**config.mk**
```make
export PLATFORM = asap7
export DESIGN_NAME = alu_issue_queue
export DESIGN_NICKNAME = d
export VERILOG_FILES = /design/src/rtl/alu_issue_queue.sv
export SDC_FILE = /design/constraint.sdc
export NUM_CORES = 1
export LEC_CHECK = 0
export ABC_AREA = 1
export BUFFER_PORTS_ARGS = -buffer_cell BUFx4_ASAP7_75t_R
export CAP_MARGIN = 20
export CORE_MARGIN = 1
export CORE_UTILIZATION = 51
export CORNER = TC
export CTS_CLUSTER_DIAMETER = 5
export DETAILED_ROUTE_END_ITERATION = 6
export GPL_TIMING_DRIVEN = 0
export PLACE_DENSITY = 0.73
export SYNTH_ARGS = -nofsm -noshare
export SYNTH_HDL_FRONTEND = slang
export SYNTH_SLANG_ARGS = --single-unit
```
**constraint.sdc**
```tcl
# times in ps, capacitances in fF
create_clock -name clk -period 325 [get_ports clk]
set_input_delay 0 -clock clk [delete_from_list [all_inputs] [get_ports clk]]
set_output_delay 0 -clock clk [all_outputs]
set_load 2 [all_outputs]
```
**src/rtl/alu_issue_queue.sv**
```systemverilog
// Show-ahead issue queue that buffers {A, B, instruction} triples in front of the ALU.
// Optional synchronous flush port is enabled by defining ALU_ISSUE_QUEUE_FLUSH_EN.
module alu_issue_queue #(
    parameter int N     = 4,
    parameter int M     = 4,
    parameter int DEPTH = 4
) (
    input  logic                       clk,
    input  logic                       rst_n,
`ifdef ALU_ISSUE_QUEUE_FLUSH_EN
    input  logic                       flush,
`endif
    input  logic                       in_valid,
    output logic                       in_ready,
    input  logic [N-1:0]               in_a,
    input  logic [N-1:0]               in_b,
    input  logic [M-1:0]               in_instr,
    output logic                       out_valid,
    input  logic                       out_ready,
    output logic [N-1:0]               A,
    output logic [N-1:0]               B,
    output logic [M-1:0]               instruction,
    output logic [$clog2(DEPTH+1)-1:0] count
);

    localparam int AW = (DEPTH > 1) ? $clog2(DEPTH) : 1;
    localparam int CW = $clog2(DEPTH + 1);
    localparam int EW = 2 * N + M;
    localparam logic [CW-1:0] FULL_COUNT = CW'(DEPTH);

    logic [EW-1:0] mem [DEPTH];
    logic [AW-1:0] wr_ptr;
    logic [AW-1:0] rd_ptr;
    logic [EW-1:0] head;
    logic          full;
    logic          empty;
    logic          push;
    logic          pop;
    logic          clear;

    // Handshake: a transfer happens on an edge where valid and ready are both 1.
    // in_ready is !full from registered count only, so a pop in the same cycle
    // never opens a slot for a push; out_valid is !empty and the head stays put
    // until it is taken.
    assign full      = (count == FULL_COUNT);
    assign empty     = (count == '0);
    assign in_ready  = !full;
    assign out_valid = !empty;
    assign push      = in_valid && in_ready;
    assign pop       = out_valid && out_ready;

`ifdef ALU_ISSUE_QUEUE_FLUSH_EN
    assign clear = flush;
`else
    assign clear = 1'b0;
`endif

    // Storage is never reset; count and pointers alone decide what is live.
    always_ff @(posedge clk) begin
        if (push && !clear) begin
            mem[wr_ptr] <= {in_a, in_b, in_instr};
        end
    end

    always_ff @(posedge clk) begin
        if (!rst_n || clear) begin
            wr_ptr <= '0;
            rd_ptr <= '0;
            count  <= '0;
        end else begin
            if (push) begin
                wr_ptr <= wr_ptr + AW'(1);
            end
            if (pop) begin
                rd_ptr <= rd_ptr + AW'(1);
            end
            case ({push, pop})
                2'b10:   count <= count + CW'(1);
                2'b01:   count <= count - CW'(1);
                default: count <= count;
            endcase
        end
    end

    // Head is shown combinationally and zeroed when nothing is queued.
    assign head = mem[rd_ptr];
    assign {A, B, instruction} = empty ? '0 : head;

endmodule

```
==> impl_metrics.py, run 1 <==
metrics = {
    "route": {
        "wl_m3_um": 347,
        "wl_per_cell_um": 1.744,
        "first_pass_iters": 2,
        "via_count": 2668,
        "vias_per_cell": 6.383,
        "drt-total-wl_um": 729,
        "antenna_left": 0,
        "remaining_drc_errors": 0,
        "m2_length_um": 299,
        "drt_iter0_drc": 15,
        "m4_length_um": 57,
    },
    "clock_network": {
        "ctsResizeCount": 0,
        "htreeDepth": 3,
        "cts_made_buffers": 9,
        "cts_sinks": 57,
        "cts_root_buffer": "BUFx2",
        "clk_latency_ps": 59,
        "postCtsSetupRepairBufs": 0,
        "cts_buffer_depth": 2,
        "cts_tree": "done",
        "path_clk_slew_ps": 27,
    },
    "setup_path": {
        "critPathBufInv": 3,
        "slowest_stage": "DFFHQNx1",
        "r2r.worst_path.cells": 7,
        "path_common_cell": "AO21x1",
        "required_ps": 325,
        "r2r_start": "count[0]$_SDFFE_PN0P_",
        "criticalPathCategory": "reg2out",
        "end_kind": "primary output",
        "max_stage_delay_ps": 76,
        "r2r_setup_slack_ps": 53,
        "path_delay_family": "buffers and inverters",
        "worstPathArrival_ps": 308,
        "start_kind": "register",
        "path_max_fanout": 10,
        "r2r_end": "mem[2][4]$_DFFE_PP_",
        "path_cells": "INVx1, BUFx2, AO21x1, AO21x1, AOI21x1, BUFx4",
    },
    "power_and_ir_drop": {
        "p_leak_uw": 0.04047,
        "finalPower_uw": 1026,
        "p_per_area_mw_per_mm2": 22260,
        "max-vdd-ir-drop_v": 0.004377,
    },
    "final_layout": {
        "finalNetCount": 370,
        "drive_above_1_share_pct": 42.42,
        "syn_to_final_growth_pct": 22.14,
        "final_cell_mix": "DFFHQNx1, BUFx2, NAND2x1, AO21x1, OA21x2",
        "final_common_cell": "DFFHQNx1",
        "antenna_cells": 0,
        "final_cell_count_no_fill": 418,
    },
    "die": {
        "fp.dieW_um": 10.60,
        "die-area_um2": 112.4,
        "initial_core_util_pct": 52.84,
        "die_h_um": 10.60,
        "core.rowCount": 31,
        "io_pins": 33,
        "core_um2": 71.41,
    },
    "synthesis": {
        "syn_inst": 281,
        "synth_fp_nets": 297,
        "syn-cell-area_um2": 37.73,
        "yosys_warnings": 1,
        "avgSynthCellArea_um2": 0.1343,
        "yosysSeqAreaShare_pct": 44.05,
        "synth.distinct_cells": 18,
        "ys_seq_elements": 57,
    },
    "status": {
        "status": "complete, no violations",
    },
    "timing": {
        "fin_tns_setup_ps": 0,
        "finalCritPeriodShare_pct": 94.69,
        "min_period_ps": 307.7,
        "max_slew_margin_pct": 70.82,
        "max_freq_ghz": 3.249,
        "setup_viol": 0,
        "finalMaxSlewViolations": 0,
        "finClkSkew_ps": 5.387,
        "hold_viol": 0,
        "rsz0062_at_grt": "no",
        "tightest_slew_ps": 93.37,
    },
    "global_route": {
        "grt_first_pass_wirelength_um": 1161,
        "first_global_vias": 2471,
        "grt_remaining_overflow": 0,
        "grt_start_max_net_pins": 11,
        "grtUsageTotal_pct": 8.417,
    },
    "hold_path": {
        "min_from": "rst_n",
        "whs_path_depth": 5,
        "hold_path_end": "wr_ptr[0]$_SDFFE_PN0P_",
        "hold_class": "in2reg",
    },
    "placement": {
        "numPortBuffers": 31,
        "gp_congestion": 0.5239,
        "dp_cells": 374,
        "dp_hpwl_um": 477.2,
    },
    "job": {
        "drv_cap": 0,
    },
}
-- sequential cells by signal (all words and copies together), names as in the netlist, named ones only --
name,count
mem,48
count,3
rd_ptr,2
wr_ptr,2
-- stage by stage --
step | hold slack, ps | utilization [%] | worst slack, ps | cell area (um2)
final | 5.367 | 64.54 | 17.25 | 46.09
after global routing | 2.733 | 64.54 | 1.767 | 46.09
after CTS | 4.729 | 64.54 | 14.30 | 46.09
after detailed placement | 34.56 | 59.80 | 58.45 | 42.70
after global placement | 34.22 | 59.80 | 59.04 | 42.70
after floorplan | 10.84 | - | 77.13 | 37.73
-- tightest hold or removal path, stage by stage --
cell and delay, ps:
BUFx2 15, BUFx2 17, BUFx2 19, OA21x2 16, OA21x2 15
-- worst max path at each step --
| stage | start | end | cells past startpoint |
|---|---|---|---|
| CTS | register | instruction[3] | 6 |
| global route | register | instruction[3] | 6 |
| finish | register | instruction[3] | 6 |
| detailed placement | count[0]$_SDFFE_PN0P_ | mem[2][2]$_DFFE_PP_ | 7 |
| global placement | count[0]$_SDFFE_PN0P_ | mem[2][4]$_DFFE_PP_ | 7 |
| floorplan | count[0]$_SDFFE_PN0P_ | mem[0][10]$_DFFE_PP_ | 7 |
-- area by class of cell --
cell class	instances	area (um2)
plain buffers	21	1.997
clock buffers	13	1.123
fillers	410	25.33
inverters	10	0.4666
multi-input cells	193	18.65
flip-flops and latches	57	16.62
well taps	62	1.808
repair buffers	62	5.424
-- synth_stat cells --
master,count,area share (%)
OAI21x1,8,2.5
DFFHQNx1,57,44
INVx3,1,0.19
BUFx2,9,1.7
NAND2x1,50,12
INVx1,9,1.0
AND2x2,2,0.46
AOI21x1,18,5.6
NAND3x1,2,0.85
AND3x1,2,0.46
OA21x2,50,14
BUFx3,7,1.6
BUFx6f,5,1.9
OR3x1,5,1.2
NAND2x2,1,0.39
AO21x1,50,12
NOR2x1,4,0.93
XOR2x2,1,0.43
-- per-layer routing --
layer / part of all wire, % / global-route usage (%) / up-vias
M7: 0 / 0 / -
M5: 3.6 / 3.209 / 0
M3: 48 / 16.43 / 122
M2: 41 / 19.12 / 1424
M4: 7.8 / 2.395 / 29
M6: 0 / 0 / 0
M1: - / - / 1093
-- repair_timing --
| item | in CTS | in global routing |
|---|---|---|
| hold endpoints to repair | 57 | 0 |
| hold buffers | 31 | 0 |
| endpoints found under the setup margin | 0 | 0 |
-- cells by family (layout without fill, tap and decap cells) --
logic type	after synthesis	after routing	share of synthesized area (%)
flops	57	57	44.05
xor+xnor	1	1	0.4250
simple gates	66	66	15.84
buf+inv	31	106	6.530
compound gates	126	126	33.15
-- report_power, final --
part           total [uW]  switching, uW  internal [uW]  leakage (uW)
clock                 120           67.9           52.0       0.00119
sequential            426           63.0            363        0.0129
combinational         480            218            262        0.0264
total                1030            349            677        0.0405
Power figures use the tool's default switching activity.
==> inputs of run 2 (changes only) <==
--- a/config.mk
+++ b/config.mk
@@ -13,7 +13,7 @@
 export CORNER = TC
 export CTS_CLUSTER_DIAMETER = 5
 export DETAILED_ROUTE_END_ITERATION = 6
-export GPL_TIMING_DRIVEN = 0
+export GPL_TIMING_DRIVEN = 1
 export PLACE_DENSITY = 0.73
 export SYNTH_ARGS = -nofsm -noshare
 export SYNTH_HDL_FRONTEND = slang
==> run 2 against run 1 <==
Net effect: sequential share of layout area is 0.46 points higher; clock power rose by 18%; first-iteration DRC count grew 93%; global-route usage fell by 0.76 points; highest routed layer unchanged; via count shrank 2.8%; sequential cell count unchanged; clock skew increased by 0.50 ps; cell count fell by 1.7%; total power is 1.3% higher; combinational power fell by 2%; non-clock buffer count decreased by 10; utilization fell by 0.82 points.
==> impl_metrics.py, run 2 (synthesis results as in run 1) <==
metrics = {
    "die": {
        "initial_core_util_pct": 52.84,
        "fp.dieW_um": 10.60,
        "io_pins": 33,
        "die-area_um2": 112.4,
        "core_um2": 71.41,
        "die_h_um": 10.60,
        "core.rowCount": 31,
    },
    "route": {
        "drt_iter0_drc": 29,
        "m4_length_um": 48,
        "m2_length_um": 276,
        "first_pass_iters": 4,
        "vias_per_cell": 6.311,
        "via_count": 2594,
        "antenna_left": 0,
        "wl_m3_um": 300,
        "drt-total-wl_um": 648,
        "wl_per_cell_um": 1.577,
        "remaining_drc_errors": 0,
    },
    "global_route": {
        "grt_start_max_net_pins": 26,
        "first_global_vias": 2496,
        "grtUsageTotal_pct": 7.658,
        "grt_remaining_overflow": 0,
        "grt_first_pass_wirelength_um": 1092,
    },
    "clock_network": {
        "cts_sinks": 57,
        "cts_buffer_depth": 2,
        "htreeDepth": 3,
        "cts_tree": "done",
        "postCtsSetupRepairBufs": 0,
        "clk_latency_ps": 60,
        "cts_root_buffer": "BUFx2",
        "cts_made_buffers": 9,
        "path_clk_slew_ps": 31,
    },
    "final_layout": {
        "syn_to_final_growth_pct": 20.60,
        "final_common_cell": "DFFHQNx1",
        "top_regs": "mem (48), count (3)",
        "drive_above_1_share_pct": 41.55,
        "final_cell_mix": "DFFHQNx1, NAND2x1, AO21x1, OA21x2, BUFx2",
        "fin_util_pct": 63.72,
        "top_register": "mem",
        "antenna_cells": 0,
        "largest_register_ffs": 48,
        "finalNetCount": 360,
    },
    "job": {
        "drv_cap": 0,
    },
    "timing": {
        "min_period_ps": 282.4,
        "setup_viol": 0,
        "hold_viol": 0,
        "tightest_slew_ps": 95.79,
        "finalCritPeriodShare_pct": 86.88,
        "fin_tns_setup_ps": 0,
        "max_slew_margin_pct": 70.07,
        "max_freq_ghz": 3.542,
        "finClkSkew_ps": 5.892,
        "finalMaxSlewViolations": 0,
        "rsz0062_at_grt": "no",
    },
    "hold_path": {
        "hold_class": "in2reg",
    },
    "placement": {
        "dp_hpwl_um": 401.4,
        "gp_congestion": 0.5036,
        "numPortBuffers": 32,
    },
    "power_and_ir_drop": {
        "p_per_area_mw_per_mm2": 22840,
        "p_leak_uw": 0.03891,
        "max-vdd-ir-drop_v": 0.004789,
        "finalPower_uw": 1039,
    },
    "setup_path": {
        "path_max_fanout": 18,
        "end_kind": "register",
        "criticalPathCategory": "reg2reg",
        "start_kind": "register",
        "worstPathArrival_ps": 331,
        "required_ps": 373,
    },
    "status": {
        "status": "complete, no violations",
    },
}
[run 2: critical path: stages, from the launching register on]
cell	delay, ps
DFFHQNx1	73
NAND2x2	30
OAI21x1	28
OR3x1	58
BUFx6f	37
NAND2x1	16
OA21x2	23
[run 2: path summary, 6_finish.rpt]
path                          from                  end  slack (ps)  depth (start not counted)
max          count[0]$_SDFFE_PN0P_  mem[0][7]$_DFFE_PP_          43                          6
min                        in_b[0]  mem[0][4]$_DFFE_PP_           5                          4
max reg2reg  count[0]$_SDFFE_PN0P_  mem[0][7]$_DFFE_PP_          43                          6
min reg2reg    mem[3][7]$_DFFE_PP_  mem[3][7]$_DFFE_PP_          64                          2
[run 2: final cells by class]
cell class | count | area, um2
clock inverters | 1 | 0.07290
multi-input cells | 193 | 18.71
well taps | 62 | 1.808
clock buffers | 15 | 1.400
flip-flops and latches | 57 | 16.62
repair buffers | 73 | 6.430
fillers | 395 | 25.91
inverters | 10 | 0.4666
[run 2: where the power goes]
part	switching (uW)	total (uW)	internal, uW
Combinational	213	470	257
Sequential	64.1	427	363
Clock	73.2	142	68.8
Total	350	1040	689
[run 2: per-layer routing]
| layer | vias up | track usage, % | part of all wire [%] |
|---|---|---|---|
| M4 | 26 | 2.395 | 7.4 |
| M1 | 1076 | - | - |
| M5 | 0 | 3.322 | 3.5 |
| M3 | 98 | 14.33 | 46 |
| M6 | 0 | 0 | 0 |
| M7 | - | 0 | 0 |
| M2 | 1394 | 17.59 | 43 |
[run 2: what timing repair did]
item	4_1_cts	5_1_grt
hold buffers	33	0
endpoints found under the hold margin	57	0
resized for setup	0	1
setup endpoints to repair	0	1
[run 2: per-stage QoR]
| stage | instances | instance area, um2 | setup slack, ps | hold WS, ps |
|---|---|---|---|---|
| final | 411 | 45.50 | 42.65 | 4.560 |
| after global routing | 411 | 45.50 | 32.46 | 1.179 |
| after CTS | 411 | 45.45 | 13.99 | 3.337 |
| after detailed placement | 362 | 41.57 | 52.24 | 37.22 |
| after global placement | 362 | 41.57 | 55.88 | 36.39 |
| after floorplan | 281 | 37.73 | 77.13 | 10.84 |
==> inputs of run 3 (changes only) <==
--- a/config.mk
+++ b/config.mk
@@ -8,6 +8,7 @@
 export ABC_AREA = 1
 export BUFFER_PORTS_ARGS = -buffer_cell BUFx4_ASAP7_75t_R
 export CAP_MARGIN = 20
+export CORE_ASPECT_RATIO = 0.8
 export CORE_MARGIN = 1
 export CORE_UTILIZATION = 51
 export CORNER = TC
==> constraint.sdc (replaced) <==
# times in ps, capacitances in fF
create_clock -name clk -period 325 [get_ports clk]
set_input_delay 16.25 -clock clk [delete_from_list [all_inputs] [get_ports clk]]
set_output_delay 16.25 -clock clk [all_outputs]
set_load 2 [all_outputs]
==> run 3 against run 2 <==
Net effect: cell count shrank 3.4%; sequential power barely moved; utilization is 1.8 points lower; hold slack got worse by 1.5 ps; wire length decreased by 1.4%; critical path depth shrank 1; count of clock-buffer cells in the layout shrank 1; first-iteration DRC count up 100%; critical endpoint is now instruction[1].
==> impl_metrics.py, run 3 (synthesis results as in run 1) <==
metrics = {
    "status": {
        "status": "complete, no violations",
    },
    "final_layout": {
        "fill_cells": 419,
        "top_regs": "mem (48), count (3)",
        "top_register": "mem",
        "final_cell_mix": "DFFHQNx1, NAND2x1, AO21x1, OA21x2, BUFx2",
        "multi_input_area_um2": 18.71,
        "finalNetCount": 353,
        "drive_above_1_share_pct": 40.47,
        "final_common_cell": "DFFHQNx1",
        "seq_area_um2": 16.62,
        "largest_register_ffs": 48,
        "syn_to_final_growth_pct": 18.59,
        "antenna_cells": 0,
    },
    "setup_path": {
        "start_kind": "register",
        "path_delay_family": "buffers and inverters",
        "required_ps": 309,
        "criticalPathCategory": "reg2out",
        "path_max_fanout": 20,
        "max_stage_delay_ps": 60,
        "slowest_stage": "DFFHQNx1",
        "end_kind": "primary output",
        "critPathBufInv": 3,
        "worstPathArrival_ps": 265,
        "path_cells": "INVx2, BUFx3, AO21x1, AOI21x1, BUFx4",
    },
    "placement": {
        "numPortBuffers": 32,
        "gp_congestion": 0.5137,
        "dp_hpwl_um": 412.3,
    },
    "timing": {
        "finClkSkew_ps": 4.785,
        "fin_tns_setup_ps": 0,
        "hold_viol": 0,
        "max_slew_margin_pct": 70.96,
        "rsz0062_at_grt": "no",
        "max_freq_ghz": 3.557,
        "hold_slack_ps": 3.027,
        "tightest_slew_ps": 92.92,
        "setup_viol": 0,
        "min_period_ps": 281.1,
        "finalMaxSlewViolations": 0,
        "finalCritPeriodShare_pct": 86.50,
    },
    "power_and_ir_drop": {
        "pwr-share-clk_pct": 13.6,
        "seqPwrFrac_pct": 41.5,
        "pwr-share-comb_pct": 44.9,
        "p_leak_uw": 0.03825,
        "p_per_area_mw_per_mm2": 23000,
        "switchingPower_uw": 346.3,
        "p_int_uw": 683.1,
        "p_sw_share_pct": 33.64,
        "max-vdd-ir-drop_v": 0.006115,
    },
    "die": {
        "io_pins": 33,
        "core.rowCount": 28,
        "fp.dieW_um": 11.62,
        "initial_core_util_pct": 52.22,
        "core_um2": 72.26,
        "die_h_um": 9.693,
        "die-area_um2": 112.6,
    },
    "clock_network": {
        "cts_buffer_depth": 2,
        "cts_sinks": 57,
        "cts_made_buffers": 9,
        "htreeDepth": 3,
        "postCtsSetupRepairBufs": 0,
        "cts_root_buffer": "BUFx2",
        "path_clk_slew_ps": 28,
        "clk_latency_ps": 59,
        "cts_tree": "done",
    },
    "route": {
        "remaining_drc_errors": 0,
        "wl_per_cell_um": 1.610,
        "drt_iter0_drc": 59,
        "vias_per_cell": 6.383,
        "via_count": 2534,
        "antenna_left": 0,
        "m4_length_um": 55,
        "m2_length_um": 280,
        "drt-total-wl_um": 639,
        "wl_m3_um": 280,
        "first_pass_iters": 3,
    },
    "job": {
        "drv_cap": 0,
    },
    "global_route": {
        "grt_first_pass_wirelength_um": 1073,
        "grt_start_max_net_pins": 26,
        "grtUsageTotal_pct": 7.339,
        "first_global_vias": 2378,
        "grt_remaining_overflow": 0,
    },
    "hold_path": {
        "hold_class": "in2reg",
    },
}
## run 3: changes by cell type in the layout (fill, tap and decap cells not counted), sizes merged
cell	previous run	this run
BUF	88	80
## run 3: worst register-to-register path: cells and delay by family, from the launching register on
family                 cells  stage delay, ps
flip-flops                 1              72
AND/OR/NAND/NOR            3              94
AO/OA/AOI/OAI              2              53
buffers and inverters      1              42
## run 3: worst paths after layout
path | startpoint | to | slack, ps | cells after the start
worst max register to register | count[0]$_SDFFE_PN0P_ | mem[1][10]$_DFFE_PP_ | 52 | 6
worst max-delay path | register | instruction[1] | 44 | 5
worst min register to register | mem[3][0]$_DFFE_PP_ | mem[3][0]$_DFFE_PP_ | 64 | 2
worst min-delay path | rst_n | count[0]$_SDFFE_PN0P_ | 3 | 4
## run 3: what timing repair did
action | in CTS | in global routing
endpoints found under the hold margin | 57 | 35
gates resized for setup | 1 | 1
hold buffers | 15 | 11
endpoints found under the setup margin | 2 | 13
## run 3: per-layer routing
layer	global-route usage [%]	part of all wire (%)	vias to the layer above
M7	0	0	-
M6	0	0	0
M5	2.324	3.6	0
M4	3.293	8.6	25
M3	12.71	44	109
M2	17.87	44	1339
M1	-	-	1061
## run 3: layout make-up
cell class / count / share of cell area, %
clock buffer: 14 / 3.063
timing repair buffer: 66 / 13.10
inverter: 10 / 1.075
sequential: 57 / 37.15
multi-input combinational: 193 / 41.81
clock inverter: 1 / 0.1629
tap: 56 / 3.649
## run 3: through the flow
stage | area [um2] | power, uW | utilization [%] | instances | worst slack, ps
3_3_place_gp | 41.33 | 892.4 | 57.20 | 356 | 63.54
3_5_place_dp | 41.33 | 896.1 | 57.20 | 356 | 58.91
5_1_grt | 44.75 | 1067 | 61.92 | 397 | 29.30
2_1_floorplan | 37.73 | 790.3 | - | 281 | 77.13
4_1_cts | 43.89 | 1033 | 60.73 | 386 | 2.048
6_report | 44.75 | 1029 | 61.92 | 397 | 43.89
## run 3: power groups by stage
stage                     logic (uW)  registers (uW)  clock network (uW)
after detailed placement         459             437                   0
after global routing             486             433                 148
final                            462             427                 140
after global placement           456             437                   0
after floorplan                  360             431                   0
after CTS                        464             427                 142
